## src/rtl/mixed_radix_counter.sv

```systemverilog
// rtl/mixed_radix_counter.sv - cascadable up/down counter with a separate modulus per digit
module mixed_radix_counter #(
  parameter int NUM_DIGITS = 4,
  parameter int DIGIT_W = 4,
  parameter logic [NUM_DIGITS*(DIGIT_W+1)-1:0] MODULI = {5'd6, 5'd10, 5'd6, 5'd10}
) (
  input  logic                          clk,
  input  logic                          reset,
  input  logic                          inc,
  input  logic                          dec,
  input  logic                          load,
  input  logic [NUM_DIGITS*DIGIT_W-1:0] load_val,
  output logic [NUM_DIGITS*DIGIT_W-1:0] q,
  output logic                          carry_out,
  output logic                          borrow_out,
  output logic                          at_zero,
  output logic                          at_max,
  output logic                          load_err
);

  localparam int MW = DIGIT_W + 1;
  localparam int QW = NUM_DIGITS * DIGIT_W;

  logic                  up;
  logic                  down;
  logic [NUM_DIGITS-1:0] is_max;
  logic [NUM_DIGITS-1:0] is_zero;
  logic [NUM_DIGITS:0]   low_max;
  logic [NUM_DIGITS:0]   low_zero;
  logic [NUM_DIGITS-1:0] clamp_hit;
  logic [QW-1:0]         q_count;
  logic [QW-1:0]         q_load;

  if (NUM_DIGITS < 1 || NUM_DIGITS > 8) begin : g_bad_num_digits
    $error("mixed_radix_counter: NUM_DIGITS must be 1..8");
  end
  if (DIGIT_W < 2 || DIGIT_W > 6) begin : g_bad_digit_w
    $error("mixed_radix_counter: DIGIT_W must be 2..6");
  end

  assign up   = inc & ~dec;
  assign down = dec & ~inc;

  // low_max[i] / low_zero[i]: every digit below i sits at its max / at zero
  always_comb begin
    low_max     = '0;
    low_zero    = '0;
    low_max[0]  = 1'b1;
    low_zero[0] = 1'b1;
    for (int i = 0; i < NUM_DIGITS; i++) begin
      low_max[i+1]  = low_max[i] & is_max[i];
      low_zero[i+1] = low_zero[i] & is_zero[i];
    end
  end

  for (genvar gi = 0; gi < NUM_DIGITS; gi++) begin : g_digit
    // Modulus kept at full MW width so a 2^DIGIT_W modulus still compares correctly
    localparam logic [MW-1:0]      MOD = MODULI[gi*MW +: MW];
    localparam logic [DIGIT_W-1:0] TOP = DIGIT_W'(MOD - MW'(1));

    if (MOD < MW'(2) || MOD > MW'(1 << DIGIT_W)) begin : g_bad_modulus
      $error("mixed_radix_counter: MODULI field out of range 2..2^DIGIT_W");
    end

    logic [DIGIT_W-1:0] cur;
    logic [DIGIT_W-1:0] ld;
    logic [DIGIT_W-1:0] nxt;

    assign cur          = q[gi*DIGIT_W +: DIGIT_W];
    assign ld           = load_val[gi*DIGIT_W +: DIGIT_W];
    assign is_max[gi]   = (cur == TOP);
    assign is_zero[gi]  = (cur == '0);
    assign clamp_hit[gi] = ({1'b0, ld} >= MOD);
    assign q_load[gi*DIGIT_W +: DIGIT_W] = clamp_hit[gi] ? TOP : ld;

    always_comb begin
      nxt = cur;
      if (up && low_max[gi]) begin
        nxt = is_max[gi] ? '0 : cur + DIGIT_W'(1);
      end else if (down && low_zero[gi]) begin
        nxt = is_zero[gi] ? TOP : cur - DIGIT_W'(1);
      end
    end

    assign q_count[gi*DIGIT_W +: DIGIT_W] = nxt;
  end

  always_ff @(posedge clk) begin
    if (reset) begin
      q        <= '0;
      load_err <= 1'b0;
    end else if (load) begin
      q        <= q_load;
      load_err <= |clamp_hit;
    end else begin
      q        <= q_count;
    end
  end

  assign at_max     = low_max[NUM_DIGITS];
  assign at_zero    = low_zero[NUM_DIGITS];
  assign carry_out  = up & ~load & ~reset & at_max;
  assign borrow_out = down & ~load & ~reset & at_zero;

endmodule

```

## config.mk

```make
export PLATFORM = ihp-sg13g2
export DESIGN_NAME = mixed_radix_counter
export DESIGN_NICKNAME = d
export VERILOG_FILES = /design/src/rtl/mixed_radix_counter.sv
export SDC_FILE = /design/constraint.sdc
export NUM_CORES = 1
export LEC_CHECK = 0
export ABC_AREA = 1
export BUFFER_PORTS_ARGS = -buffer_cell sg13g2_buf_2
export CAP_MARGIN = 15
export CORE_MARGIN = 18
export CORE_UTILIZATION = 50
export CTS_BUF_LIST = sg13g2_buf_4
export CTS_CLUSTER_DIAMETER = 80
export DETAILED_ROUTE_END_ITERATION = 6
export GPL_ROUTABILITY_DRIVEN = 1
export PLACE_DENSITY = 0.75
export SLEW_MARGIN = 10
export SYNTH_ARGS = -nofsm -noshare
export SYNTH_HDL_FRONTEND = slang
export SYNTH_SLANG_ARGS = --single-unit
```

## constraint.sdc

```tcl
create_clock -name clk -period 1.4 [get_ports clk]
set_input_delay 0.14 -clock clk [delete_from_list [all_inputs] [get_ports clk]]
set_output_delay 0.14 -clock clk [all_outputs]
set_load 0.02 [all_outputs]
```

## Word level (Yosys, flattened, before mapping)

Index checks and enable logic that the tools add are counted.

- Add/subtract/negate cells: 8
- Order comparisons: 4
- Eq/ne operators: 4
- Muxes and demuxes: 21
- Bitwise logic cells: 18
- Reductions and logical operators: 15

Operators by type and width:

| operator | count |
|---|---|
| 2-to-1 mux 4 bit | 20 |
| adder 4 x 1 -> 4 bit, second input constant | 4 |
| logical NOT 4 bit | 4 |
| 2-to-1 mux 16 bit | 1 |
| subtractor 4 x 1 -> 4 bit, second input constant | 4 |
| bitwise AND 1 bit | 14 |
| nonzero test 3 bit | 4 |
| == test 4 x 3 -> 1 bit, second input constant | 2 |
| == test 4 bit, second input constant | 2 |
| >= comparator 4 x 3 -> 1 bit, second input constant | 2 |
| >= comparator 4 bit, second input constant | 2 |
| logical AND 1 bit | 6 |
| NOT 1 bit | 4 |
| OR reduction 4 bit | 1 |

- Register bits after elaboration: 17
- Input bits: 21

## Depth between registers and ports, before layout

Gate-level depths: netlist (run 1).

- Depth in word-level cells: 7
- Mapped depth: 12

## Worst setup path after synthesis (run 1)

Ideal clock, no wire load.

- Path kind: flip-flop to output port
- From: register q[8]
- To: output borrow_out
- Data arrival time: 1,203 ps
- Required time: 1,260 ps
- Setup slack: 57 ps
- Stages on the path, launching flop included: 7
- Buffers on the path: 0
- Cell sequence: dfrbpq_1 > nor2_2 > nand2_1 > nor2_1 > inv_2 > nor4_1 > and3_1

- Cells in the longest elaborated chain, start to end: 4

RTL lines:

| item | RTL line | RTL |
|---|---|---|
| start, declared | 13 | `output logic [NUM_DIGITS*DIGIT_W-1:0] q,` |
| start signal, assigned | 93 | `q <= q_load;` |
| start signal, assigned | 96 | `q <= q_count;` |
| logical NOT 4 bit | 72 | `assign is_zero[gi] = (cur == '0);` |
| bitwise AND 1 bit (2 in series) | 52 | `low_zero[i+1] = low_zero[i] & is_zero[i];` |
| net at_zero | 16 | `output logic at_zero,` |
| bitwise AND 1 bit | 103 | `assign borrow_out = down & ~load & ~reset & at_zero;` |
| end, declared | 15 | `output logic borrow_out,` |

The timed path passes the listed nets, and every way through them passes these cells.

## Worst setup path after layout (run 1)

- From: register q[4]
- To: output borrow_out

- Cells in the longest elaborated chain, start to end: 5

RTL lines:

| item | RTL line |
|---|---|
| logical NOT 4 bit | 72 |
| bitwise AND 1 bit (3 in series) | 52 |
| bitwise AND 1 bit | 103 |

No other way between the ends.

==> results of run 1 <==
critical path, delay by kind of cell (launching register included):
kind                   cells  cell delay (ps)
and+or+nand+nor            4              520
buffers and inverters      3              240
DFF                        1              220
Yosys cell counts, types with 4 or more instances:
cell	number
nand3_1	10
nor2_2	8
nand2_2	8
dfrbpq_1	17
inv_1	29
xnor2_1	5
nor2b_1	5
o21ai_1	18
nor3_1	9
inv_2	4
nand2_1	47
a21oi_1	25
nor2_1	40
logic make-up (layout without fill, tap and decap cells):
group / after synthesis / after routing / share of synthesized area (%)
AND/OR/NAND/NOR: 141 / 141 / 42.3
AO/OA/AOI/OAI: 48 / 48 / 15.9
buffers and inverters: 38 / 89 / 8.53
flip-flops: 17 / 17 / 29.4
XOR/XNOR: 7 / 7 / 3.59
other: 1 / 17 / 0.257
final cells by class:
type / instances / area share [%]
multi-input cells: 196 / 51.7
flip-flops and latches: 17 / 24.3
repair buffers: 48 / 12.3
inverters: 33 / 5.49
tie cells: 17 / 3.59
clock buffers: 5 / 2.11
clock inverters: 3 / 0.475
per-stage QoR:
step	power, µW	setup WS (ps)	utilization, %
6_report	1330	98.7	64.0
4_1_cts	1330	24.3	63.5
5_1_grt	1390	0.257	64.0
3_5_place_dp	1050	210	61.6
2_1_floorplan	957	57.0	-
3_3_place_gp	1050	222	61.6
repair_timing:
action / CTS / global route
resized for setup: 1 / 7
hold buffers: 0 / 0
pin swaps: 0 / 0
endpoints found under the setup margin: 1 / 2
flip-flops by register name, summed over array words and instances (netlist names):
register,cells
q,16
load_err,1
metal layers:
layer	routed length, µm	share of wire, %
Metal2	3370	55
Metal3	2610	43
Metal4	118	1.9
Metal5	0	0
report_power, final:
part	internal, µW	total [µW]	switching (µW)
Clock	138	268	130
Sequential	703	739	36.0
Combinational	125	318	193
worst max-delay path by stage:
stage,to,slack [ps],depth (start not counted)
after global placement,borrow_out,220,7
after floorplan,borrow_out,60,6
after global routing,borrow_out,0.3,7
after CTS,carry_out,20,7
final,borrow_out,100,7
after detailed placement,borrow_out,210,7
==> metrics.txt, run 1 <==
# TYPE chip_impl_metric gauge
chip_impl_metric{name="count_of_nets_after_finishing",unit=""} 339
chip_impl_metric{name="gr_layer_usage_metal2",unit="%"} 18.2
chip_impl_metric{name="worst-path-max-fanout",unit=""} 6
chip_impl_metric{name="groute.usage.overall",unit="%"} 7.12
chip_impl_info{name="synth_top_flop_cell",value="dfrbpq_1"} 1
chip_impl_metric{name="final_cell_area",unit="µm²"} 3440
chip_impl_metric{name="setup_viol_count_final",unit=""} 0
chip_impl_metric{name="seq_area",unit="µm²"} 836
chip_impl_metric{name="antenna_cells_inserted",unit=""} 0
chip_impl_info{name="final_cell_mix",value="nand2_1 (47), buf_2 (41), nor2_1 (38)"} 1
chip_impl_metric{name="finish.cell_count_without_fillers",unit=""} 319
chip_impl_metric{name="gp_congestion",unit=""} 0.500
chip_impl_metric{name="drt_pass1_iterations",unit=""} 4
chip_impl_metric{name="gr_util_metal3",unit="%"} 11.2
chip_impl_metric{name="routed_via_density",unit=""} 5.32
chip_impl_metric{name="layout-drive-gt1-share",unit="%"} 25.1
chip_impl_metric{name="final.period_utilization",unit="%"} 92.9
chip_impl_info{name="rsz_0062_raised_after_global_routing",value="no"} 1
chip_impl_metric{name="floorplan.die_area",unit="µm²"} 12400
chip_impl_metric{name="fp-row-count",unit=""} 19
chip_impl_metric{name="syn_avg_cell_area",unit="µm²"} 11.2
chip_impl_info{name="worstReg2RegStart",value="q[1]"} 1
chip_impl_metric{name="clkLatencyLatePin",unit="ps"} 190
chip_impl_metric{name="pwr_density_cell",unit="nW/µm²"} 385
chip_impl_metric{name="placedInstanceArea",unit="µm²"} 3310
chip_impl_metric{name="drc_errors",unit=""} 0
chip_impl_metric{name="fanout_violations",unit=""} 0
chip_impl_metric{name="min_path_cells",unit=""} 2
chip_impl_metric{name="setup_tns",unit="ps"} 0
chip_impl_metric{name="post_synth_num_cell_types",unit=""} 29
chip_impl_metric{name="final_hold_viol_count",unit=""} 0
chip_impl_info{name="cp_cell_sequence",value="nor2_1 -> inv_1 -> nor3_2 -> inv_2 -> nor4_2 -> and3_1 -> buf_2"} 1
chip_impl_metric{name="cts-buffers-inserted",unit=""} 5
chip_impl_metric{name="cts_setup_buffers",unit=""} 0
chip_impl_metric{name="dpl.hpwl",unit="mm"} 5.06
chip_impl_metric{name="worstMarginPinSlew",unit="ps"} 221
chip_impl_metric{name="worst-r2r-cell-count",unit=""} 9
chip_impl_info{name="setup.worst_path.end_class",value="primary output"} 1
chip_impl_metric{name="fraction_of_post_synthesis_cell_area_in_the_top_cell_type_by_area",unit="%"} 29.4
chip_impl_metric{name="multiInputGateArea",unit="µm²"} 1780
chip_impl_metric{name="synth_sequential_area_ratio",unit="%"} 29.4
chip_impl_metric{name="numPortBuffers",unit=""} 41
chip_impl_metric{name="ys_seq_elements",unit=""} 17
chip_impl_info{name="timing_worst_setup_path_type",value="flip-flop to primary output"} 1
chip_impl_info{name="mostFrequentLayoutCell",value="nand2_1"} 1
chip_impl_metric{name="worst_slew_margin_rel",unit="%"} 91.2
chip_impl_metric{name="worst_hold_slack",unit="ps"} 120
chip_impl_metric{name="drt_wl_total",unit="mm"} 6.10
chip_impl_metric{name="fin_clk_skew",unit="ps"} 4.13
chip_impl_info{name="setup.worst_path.start_class",value="flip-flop"} 1
chip_impl_info{name="slowest_stage",value="dfrbpq_1"} 1
chip_impl_info{name="holdPathEnd",value="q[10]"} 1
chip_impl_info{name="busiest_layer",value="Metal2"} 1
chip_impl_info{name="critical_path.reg2reg.endpoint",value="q[15]"} 1
chip_impl_metric{name="drv.max_cap_violation_count",unit=""} 0
chip_impl_metric{name="final_max_slew_viol_count",unit=""} 0
chip_impl_metric{name="antenna_found_initial",unit=""} 0
chip_impl_info{name="clock_tree_from_tritoncts",value="done"} 1
chip_impl_metric{name="boundaryPins",unit=""} 42
chip_impl_metric{name="ys_warn_count",unit=""} 1
chip_impl_metric{name="first_iter_violations",unit=""} 79
chip_impl_metric{name="syn_inst",unit=""} 252
chip_impl_metric{name="cts_max_level",unit=""} 2
chip_impl_metric{name="p_r_area_growth_vs_syn",unit="%"} 21.6
chip_impl_metric{name="path_clk_slew",unit="ps"} 40
chip_impl_metric{name="core-area",unit="µm²"} 5380
chip_impl_info{name="timing.critical_path.from",value="q[4]"} 1
chip_impl_metric{name="grt_pass1_vias",unit=""} 1762
chip_impl_metric{name="cp_data_required_time",unit="ps"} 1260
chip_impl_metric{name="netlist_area_before_placement",unit="µm²"} 2830
chip_impl_metric{name="critPathArrivalTime",unit="ps"} 1160
chip_impl_metric{name="grt_pass1_wl",unit="mm"} 9.91
chip_impl_metric{name="reg2reg_setup_slack",unit="ps"} 200
chip_impl_metric{name="peakVddDrop",unit="V"} 0.00343
chip_impl_metric{name="max_freq",unit="MHz"} 768
chip_impl_metric{name="tap-cell-count",unit=""} 0
chip_impl_info{name="min-delay-start",value="reset"} 1
chip_impl_info{name="root_buffer",value="buf_4"} 1
chip_impl_metric{name="detail-route-antenna-nets",unit=""} 0
chip_impl_info{name="synth_area_leader_cell",value="dfrbpq_1"} 1
chip_impl_metric{name="die_height",unit="µm"} 111
chip_impl_metric{name="clock_sinks",unit=""} 17
chip_impl_metric{name="final.min_clock_period",unit="ps"} 1300
chip_impl_info{name="timing.hold.worst.class",value="input pin to flip-flop"} 1
chip_impl_metric{name="via_count",unit=""} 1696
chip_impl_metric{name="filler_cell_count",unit=""} 333
chip_impl_metric{name="cp_slowest_stage_delay",unit="ps"} 220
chip_impl_metric{name="clock_tree.buffer_depth",unit=""} 2
chip_impl_metric{name="die_width",unit="µm"} 111
chip_impl_metric{name="grt.overflow.total",unit=""} 0
chip_impl_metric{name="place.detailed.instances",unit=""} 311
chip_impl_info{name="run_status",value="completed"} 1
chip_impl_metric{name="metal4_usage",unit="%"} 0
chip_impl_metric{name="start_util",unit="%"} 52.6
chip_impl_metric{name="total_leakage_power",unit="µW"} 0.130
chip_impl_metric{name="wl_per_cell",unit="µm"} 19.1
chip_impl_info{name="synthTopCellsByArea",value="dfrbpq_1 (29%), nand2_1 (12%), nor2_1 (10%)"} 1
chip_impl_metric{name="maximum_number_of_pins_on_one_net_before_global_route_repair",unit=""} 9
Note: power is estimated with default switching activity, not from simulation.
==> inputs of run 2 (changes only) <==
CORE_UTILIZATION = 57   (was 50)
PLACE_DENSITY = 0.84   (was 0.75)
==> run 2 against run 1 <==
Maximum frequency fell by 2.4%. Sequential cell count did not move. Total power barely moved. First-iteration DRC count rose by 56%. Via count rose by 3.7%. Final cell count rose by 0.31%. Register-to-register slack got worse by 40 ps. Utilization rose by 8.4 points. Critical endpoint unchanged.
==> metrics.txt, run 2 (synthesized netlist as in run 1, its figures left out) <==
# TYPE chip_impl_metric gauge
chip_impl_info{name="run_status",value="completed"} 1
chip_impl_metric{name="final.period_utilization",unit="%"} 95.2
chip_impl_metric{name="grt_pass1_vias",unit=""} 1732
chip_impl_metric{name="core-area",unit="µm²"} 4770
chip_impl_metric{name="clkLatencyLatePin",unit="ps"} 190
chip_impl_metric{name="fp-row-count",unit=""} 18
chip_impl_info{name="mostFrequentLayoutCell",value="nand2_1"} 1
chip_impl_metric{name="worstMarginPinSlew",unit="ps"} 223
chip_impl_metric{name="setup_tns",unit="ps"} 0
chip_impl_metric{name="largest_register_ffs",unit=""} 16
chip_impl_metric{name="die_width",unit="µm"} 106
chip_impl_info{name="clock_tree_from_tritoncts",value="done"} 1
chip_impl_metric{name="dpl.hpwl",unit="mm"} 5.03
chip_impl_metric{name="p_clk_share",unit="%"} 19.4
chip_impl_metric{name="p_r_area_growth_vs_syn",unit="%"} 22.1
chip_impl_metric{name="detail-route-antenna-nets",unit=""} 0
chip_impl_metric{name="grt_pass1_wl",unit="mm"} 10.1
chip_impl_metric{name="worst_slew_margin_rel",unit="%"} 91.1
chip_impl_metric{name="final_max_slew_viol_count",unit=""} 0
chip_impl_metric{name="critPathArrivalTime",unit="ps"} 1190
chip_impl_metric{name="antenna_found_initial",unit=""} 0
chip_impl_metric{name="final.min_clock_period",unit="ps"} 1330
chip_impl_metric{name="maximum_number_of_pins_on_one_net_before_global_route_repair",unit=""} 9
chip_impl_metric{name="routed_via_density",unit=""} 5.49
chip_impl_metric{name="drt_pass1_iterations",unit=""} 4
chip_impl_info{name="setup.worst_path.end_class",value="primary output"} 1
chip_impl_info{name="root_buffer",value="buf_4"} 1
chip_impl_metric{name="wl_per_cell",unit="µm"} 19.3
chip_impl_info{name="setup.worst_path.start_class",value="flip-flop"} 1
chip_impl_metric{name="fin_clk_skew",unit="ps"} 5.09
chip_impl_metric{name="cp_data_required_time",unit="ps"} 1260
chip_impl_info{name="timing_worst_setup_path_type",value="flip-flop to primary output"} 1
chip_impl_metric{name="count_of_nets_after_finishing",unit=""} 340
chip_impl_metric{name="setup_viol_count_final",unit=""} 0
chip_impl_metric{name="pwr_density_cell",unit="nW/µm²"} 383
chip_impl_info{name="timing.hold.worst.class",value="input pin to flip-flop"} 1
chip_impl_metric{name="finish.cell_count_without_fillers",unit=""} 320
chip_impl_metric{name="final_hold_viol_count",unit=""} 0
chip_impl_metric{name="die_height",unit="µm"} 106
chip_impl_metric{name="clock_sinks",unit=""} 17
chip_impl_metric{name="p_int",unit="µW"} 970
chip_impl_metric{name="cts_max_level",unit=""} 2
chip_impl_metric{name="p_sw",unit="µW"} 354
chip_impl_metric{name="place.detailed.instances",unit=""} 311
chip_impl_metric{name="via_count",unit=""} 1758
chip_impl_metric{name="clock_tree.buffer_depth",unit=""} 2
chip_impl_info{name="largest_regs",value="q (16), load_err (1)"} 1
chip_impl_metric{name="drv.max_cap_violation_count",unit=""} 0
chip_impl_metric{name="groute.usage.overall",unit="%"} 8.12
chip_impl_info{name="final_cell_mix",value="nand2_1 (45), buf_2 (41), nor2_1 (38)"} 1
chip_impl_metric{name="floorplan.die_area",unit="µm²"} 11300
chip_impl_metric{name="start_util",unit="%"} 59.3
chip_impl_metric{name="first_iter_violations",unit=""} 123
chip_impl_metric{name="gp_congestion",unit=""} 0.529
chip_impl_metric{name="max_freq",unit="MHz"} 750
chip_impl_metric{name="numPortBuffers",unit=""} 41
chip_impl_metric{name="net_sw_share",unit="%"} 26.7
chip_impl_metric{name="drc_errors",unit=""} 0
chip_impl_metric{name="tap-cell-count",unit=""} 0
chip_impl_metric{name="cts-buffers-inserted",unit=""} 5
chip_impl_metric{name="power.share.sequential",unit="%"} 56.1
chip_impl_metric{name="drt_wl_total",unit="mm"} 6.19
chip_impl_metric{name="antenna_cells_inserted",unit=""} 0
chip_impl_metric{name="grt.overflow.total",unit=""} 0
chip_impl_metric{name="comb_pwr_share",unit="%"} 24.5
chip_impl_metric{name="total_leakage_power",unit="µW"} 0.0922
chip_impl_metric{name="fanout_violations",unit=""} 0
chip_impl_metric{name="boundaryPins",unit=""} 42
chip_impl_metric{name="worst-path-max-fanout",unit=""} 5
chip_impl_metric{name="peakVddDrop",unit="V"} 0.00507
chip_impl_metric{name="path_clk_slew",unit="ps"} 40
chip_impl_metric{name="layout-drive-gt1-share",unit="%"} 26.3
chip_impl_info{name="largest_register_by_flop_count",value="q"} 1
## run 2: cell types whose count changed in the layout (fill, tap and decap cells not counted)
| cell | before | now |
|---|---|---|
| nor3_1 | 7 | 8 |
| dfrbpq_2 | 2 | 5 |
| dfrbpq_1 | 15 | 12 |
| nor3_2 | 4 | 3 |
| buf_1 | 7 | 8 |
| nand2_1 | 47 | 45 |
| nand2_2 | 8 | 10 |
## run 2: worst max-delay path, stage by stage, from the launching register on
cell and delay (ps):
dfrbpq_1 210, nor2_1 90, inv_1 80, nor3_2 140, inv_2 70, nor4_2 160
and3_1 150, buf_2 100
## run 2: stage by stage
step	cell area [µm²]	hold slack (ps)	setup WS (ps)	utilization, %	power [µW]
2_1_floorplan	2940	193	57.0	-	957
3_3_place_gp	3310	325	171	69.5	1050
3_5_place_dp	3310	332	186	69.5	1060
4_1_cts	3410	130	5.94	71.6	1310
5_1_grt	3450	136	-19.3	72.4	1400
6_report	3450	130	67.3	72.4	1320
## run 2: worst paths after layout
path	from	end	slack, ps	cells past startpoint
worst max-delay path	q[5]	borrow_out	70	7
worst min-delay path	reset	q[10]	130	2
worst max register to register	q[1]	q[12]	160	9
worst min register to register	q[10]	q[10]	340	2
## run 2: routing by layer
metal	up-vias	global-route usage, %	wire length, µm
Metal1	939	-	-
Metal4	0	0	312
Metal3	58	12.8	2720
Metal2	761	20.7	3160
Metal5	-	0	0
## run 2: area by class of cell
| type | instances | area, µm² |
|---|---|---|
| Clock buffer | 5 | 72.6 |
| Timing Repair Buffer | 49 | 430 |
| Clock inverter | 3 | 16.3 |
| Sequential cell | 17 | 842 |
| Inverter | 33 | 189 |
| Tie cell | 17 | 123 |
| Fill cell | 275 | 1320 |
| Multi-Input combinational cell | 196 | 1780 |
## run 2: power groups by stage
stage                     combinational, µW  clock, µW  sequential [µW]
after detailed placement                310          0              745
after CTS                               314        262              738
after global placement                  307          0              744
after global routing                    364        287              748
after floorplan                         199          0              758
final                                   324        257              743
## run 2: what timing repair did
item / CTS / global route
endpoints found under the setup margin: 1 / 4
pin swaps: 0 / 2
resized for setup: 1 / 11
setup buffers: 0 / 1
hold buffers: 0 / 0
==> inputs of run 3 (changes only) <==
SETUP_SLACK_MARGIN = 0.15   (was unset)
==> run 3 against run 2 <==
Final cell count is 7.2% higher. Setup slack better by 94 ps. Non-clock buffer count is 23 higher. Maximum frequency is 7.5% higher. Largest cell class unchanged.
==> metrics.txt, run 3 (synthesized netlist as in run 1, its figures left out) <==
# TYPE chip_impl_metric gauge
chip_impl_info{name="run_status",value="completed"} 1
chip_impl_metric{name="final.period_utilization",unit="%"} 88.5
chip_impl_metric{name="p_r_area_growth_vs_syn",unit="%"} 30.0
chip_impl_metric{name="worst_slew_margin_rel",unit="%"} 93.0
chip_impl_metric{name="layout-drive-gt1-share",unit="%"} 27.7
chip_impl_info{name="rsz_0062_raised_after_global_routing",value="yes"} 1
chip_impl_metric{name="cts-buffers-inserted",unit=""} 5
chip_impl_info{name="crit_path_top_cell_by_count",value="inv_2"} 1
chip_impl_metric{name="setup_viol_count_final",unit=""} 0
chip_impl_metric{name="tap-cell-count",unit=""} 0
chip_impl_info{name="final_cell_mix",value="nand2_1 (45), buf_2 (41), nor2_1 (36)"} 1
chip_impl_metric{name="dpl.hpwl",unit="mm"} 5.08
chip_impl_metric{name="detail-route-antenna-nets",unit=""} 0
chip_impl_info{name="slowest_stage",value="dfrbpq_2"} 1
chip_impl_metric{name="pwr_density_cell",unit="nW/µm²"} 373
chip_impl_metric{name="count_of_nets_after_finishing",unit=""} 363
chip_impl_metric{name="wl_metal3",unit="mm"} 2.71
chip_impl_info{name="timing.hold.worst.class",value="input pin to flip-flop"} 1
chip_impl_metric{name="max_freq",unit="MHz"} 807
chip_impl_metric{name="die_height",unit="µm"} 106
chip_impl_metric{name="drt-metal2-wl",unit="mm"} 3.35
chip_impl_metric{name="fp-row-count",unit=""} 18
chip_impl_metric{name="fin_clk_skew",unit="ps"} 6.88
chip_impl_metric{name="metal4_wirelength",unit="µm"} 577
chip_impl_metric{name="drv.max_cap_violation_count",unit=""} 0
chip_impl_info{name="setup.worst_path.start_class",value="flip-flop"} 1
chip_impl_info{name="holdPathEnd",value="q[10]"} 1
chip_impl_info{name="timing.critical_path.from",value="q[4]"} 1
chip_impl_metric{name="critPathArrivalTime",unit="ps"} 1100
chip_impl_metric{name="total_leakage_power",unit="µW"} 0.0848
chip_impl_metric{name="filler_cell_count",unit=""} 246
chip_impl_metric{name="worstMarginPinSlew",unit="ps"} 176
chip_impl_metric{name="cts_max_level",unit=""} 2
chip_impl_metric{name="place.detailed.instances",unit=""} 311
chip_impl_info{name="largest_register_by_flop_count",value="q"} 1
chip_impl_metric{name="drc_errors",unit=""} 0
chip_impl_metric{name="final_cell_area",unit="µm²"} 3680
chip_impl_info{name="cp_cell_sequence",value="nor2_2 -> inv_2 -> nor3_2 -> inv_2 -> nor4_2 -> and3_1 -> buf_8"} 1
chip_impl_metric{name="via_count",unit=""} 1887
chip_impl_metric{name="cp_slowest_stage_delay",unit="ps"} 220
chip_impl_metric{name="floorplan.die_area",unit="µm²"} 11300
chip_impl_metric{name="setup_tns",unit="ps"} 0
chip_impl_metric{name="finish.cell_count_without_fillers",unit=""} 343
chip_impl_metric{name="grt_pass1_vias",unit=""} 1748
chip_impl_info{name="critical_path.reg2reg.endpoint",value="q[9]"} 1
chip_impl_metric{name="path_clk_slew",unit="ps"} 40
chip_impl_metric{name="largest_register_ffs",unit=""} 16
chip_impl_metric{name="first_iter_violations",unit=""} 146
chip_impl_metric{name="placedInstanceArea",unit="µm²"} 3330
chip_impl_metric{name="start_util",unit="%"} 59.3
chip_impl_metric{name="clkLatencyLatePin",unit="ps"} 190
chip_impl_info{name="mostFrequentLayoutCell",value="nand2_1"} 1
chip_impl_metric{name="antenna_found_initial",unit=""} 0
chip_impl_metric{name="reg2reg_setup_slack",unit="ps"} 170
chip_impl_info{name="clock_tree_from_tritoncts",value="done"} 1
chip_impl_metric{name="numPortBuffers",unit=""} 41
chip_impl_metric{name="drt_pass1_iterations",unit=""} 4
chip_impl_metric{name="worst_hold_slack",unit="ps"} 130
chip_impl_info{name="worstReg2RegStart",value="q[4]"} 1
chip_impl_info{name="critical_path.top_delay_family",value="simple AND/OR/NAND/NOR gates"} 1
chip_impl_metric{name="groute.usage.overall",unit="%"} 8.26
chip_impl_metric{name="drt_wl_total",unit="mm"} 6.66
chip_impl_metric{name="antenna_cells_inserted",unit=""} 0
chip_impl_info{name="root_buffer",value="buf_4"} 1
chip_impl_metric{name="clock_sinks",unit=""} 17
chip_impl_metric{name="core-area",unit="µm²"} 4770
chip_impl_info{name="largest_regs",value="q (16), load_err (1)"} 1
chip_impl_metric{name="final_hold_viol_count",unit=""} 0
chip_impl_metric{name="min_path_cells",unit=""} 2
chip_impl_info{name="top_layer",value="Metal5"} 1
chip_impl_metric{name="clock_tree.buffer_depth",unit=""} 2
chip_impl_metric{name="fin_total_pwr",unit="µW"} 1370
chip_impl_metric{name="final_max_slew_viol_count",unit=""} 0
chip_impl_metric{name="worst-r2r-cell-count",unit=""} 11
chip_impl_info{name="setup.worst_path.end_class",value="primary output"} 1
chip_impl_info{name="min-delay-start",value="reset"} 1
chip_impl_metric{name="boundaryPins",unit=""} 42
chip_impl_metric{name="grt_pass1_wl",unit="mm"} 10.2
chip_impl_metric{name="final.min_clock_period",unit="ps"} 1240
chip_impl_metric{name="timing.critical_path.buf_inv",unit=""} 3
chip_impl_metric{name="grt.overflow.total",unit=""} 0
chip_impl_metric{name="peakVddDrop",unit="V"} 0.00497
chip_impl_metric{name="worst-path-max-fanout",unit=""} 6
chip_impl_metric{name="cp_data_required_time",unit="ps"} 1260
chip_impl_metric{name="cts_hold_buffers",unit=""} 0
chip_impl_metric{name="gp_congestion",unit=""} 0.522
chip_impl_metric{name="maximum_number_of_pins_on_one_net_before_global_route_repair",unit=""} 9
chip_impl_metric{name="routed_via_density",unit=""} 5.50
chip_impl_metric{name="wl_per_cell",unit="µm"} 19.4
chip_impl_metric{name="die_width",unit="µm"} 106
chip_impl_metric{name="fanout_violations",unit=""} 0
chip_impl_info{name="timing_worst_setup_path_type",value="flip-flop to primary output"} 1
run 3: cell count changes in the layout (fill, tap and decap cells not counted), sizes merged:
cell and change:
buf +23
run 3: worst register-to-register path, stage by stage (launching register included):
cell	delay (ps)
dfrbpq_2	220
nor2_2	80
inv_2	50
nor3_2	100
buf_1	100
buf_1	70
buf_1	60
buf_2	70
nand2_2	60
nand2_1	90
o21ai_1	100
a21oi_1	110
run 3: layout make-up:
cell class              instances  area (µm²)  area share, %
clock inverters                 3        16.3          0.444
multi-input cells             196        1810           49.2
tie cells                      17         123           3.36
clock buffers                   5        72.6           1.97
inverters                      33         196           5.33
flip-flops and latches         17         847           23.1
repair buffers                 72         613           16.7
run 3: timing repair:
item | 4_1_cts | 5_1_grt
gates resized for setup | 11 | 12
setup endpoints to repair | 3 | 14
setup buffers | 6 | 18
pin swaps | 2 | 13
run 3: routing by layer:
metal | vias to the layer above | GRT usage, %
Metal1 | 986 | -
Metal4 | 3 | 0
Metal2 | 802 | 22.2
Metal3 | 96 | 12.1
Metal5 | - | 0
run 3: stage by stage:
step           utilization, %  setup WS (ps)
3_5_place_dp             69.9            202
3_3_place_gp             69.9            229
5_1_grt                  77.1           65.3
6_report                 77.1            161
2_1_floorplan               -            213
4_1_cts                  73.3            139
run 3: worst max path at each step:
stage | endpoint | slack, ps | cells after the start
after floorplan | borrow_out | 210 | 6
after global placement | borrow_out | 230 | 7
after detailed placement | borrow_out | 200 | 7
after CTS | borrow_out | 140 | 7
after global routing | q[9] | 70 | 11
final | borrow_out | 160 | 7
run 3: where the power goes:
part	total, µW	internal [µW]	switching [µW]
clock	261	138	123
combinational	365	150	214
sequential	744	708	36.8
total	1370	995	374
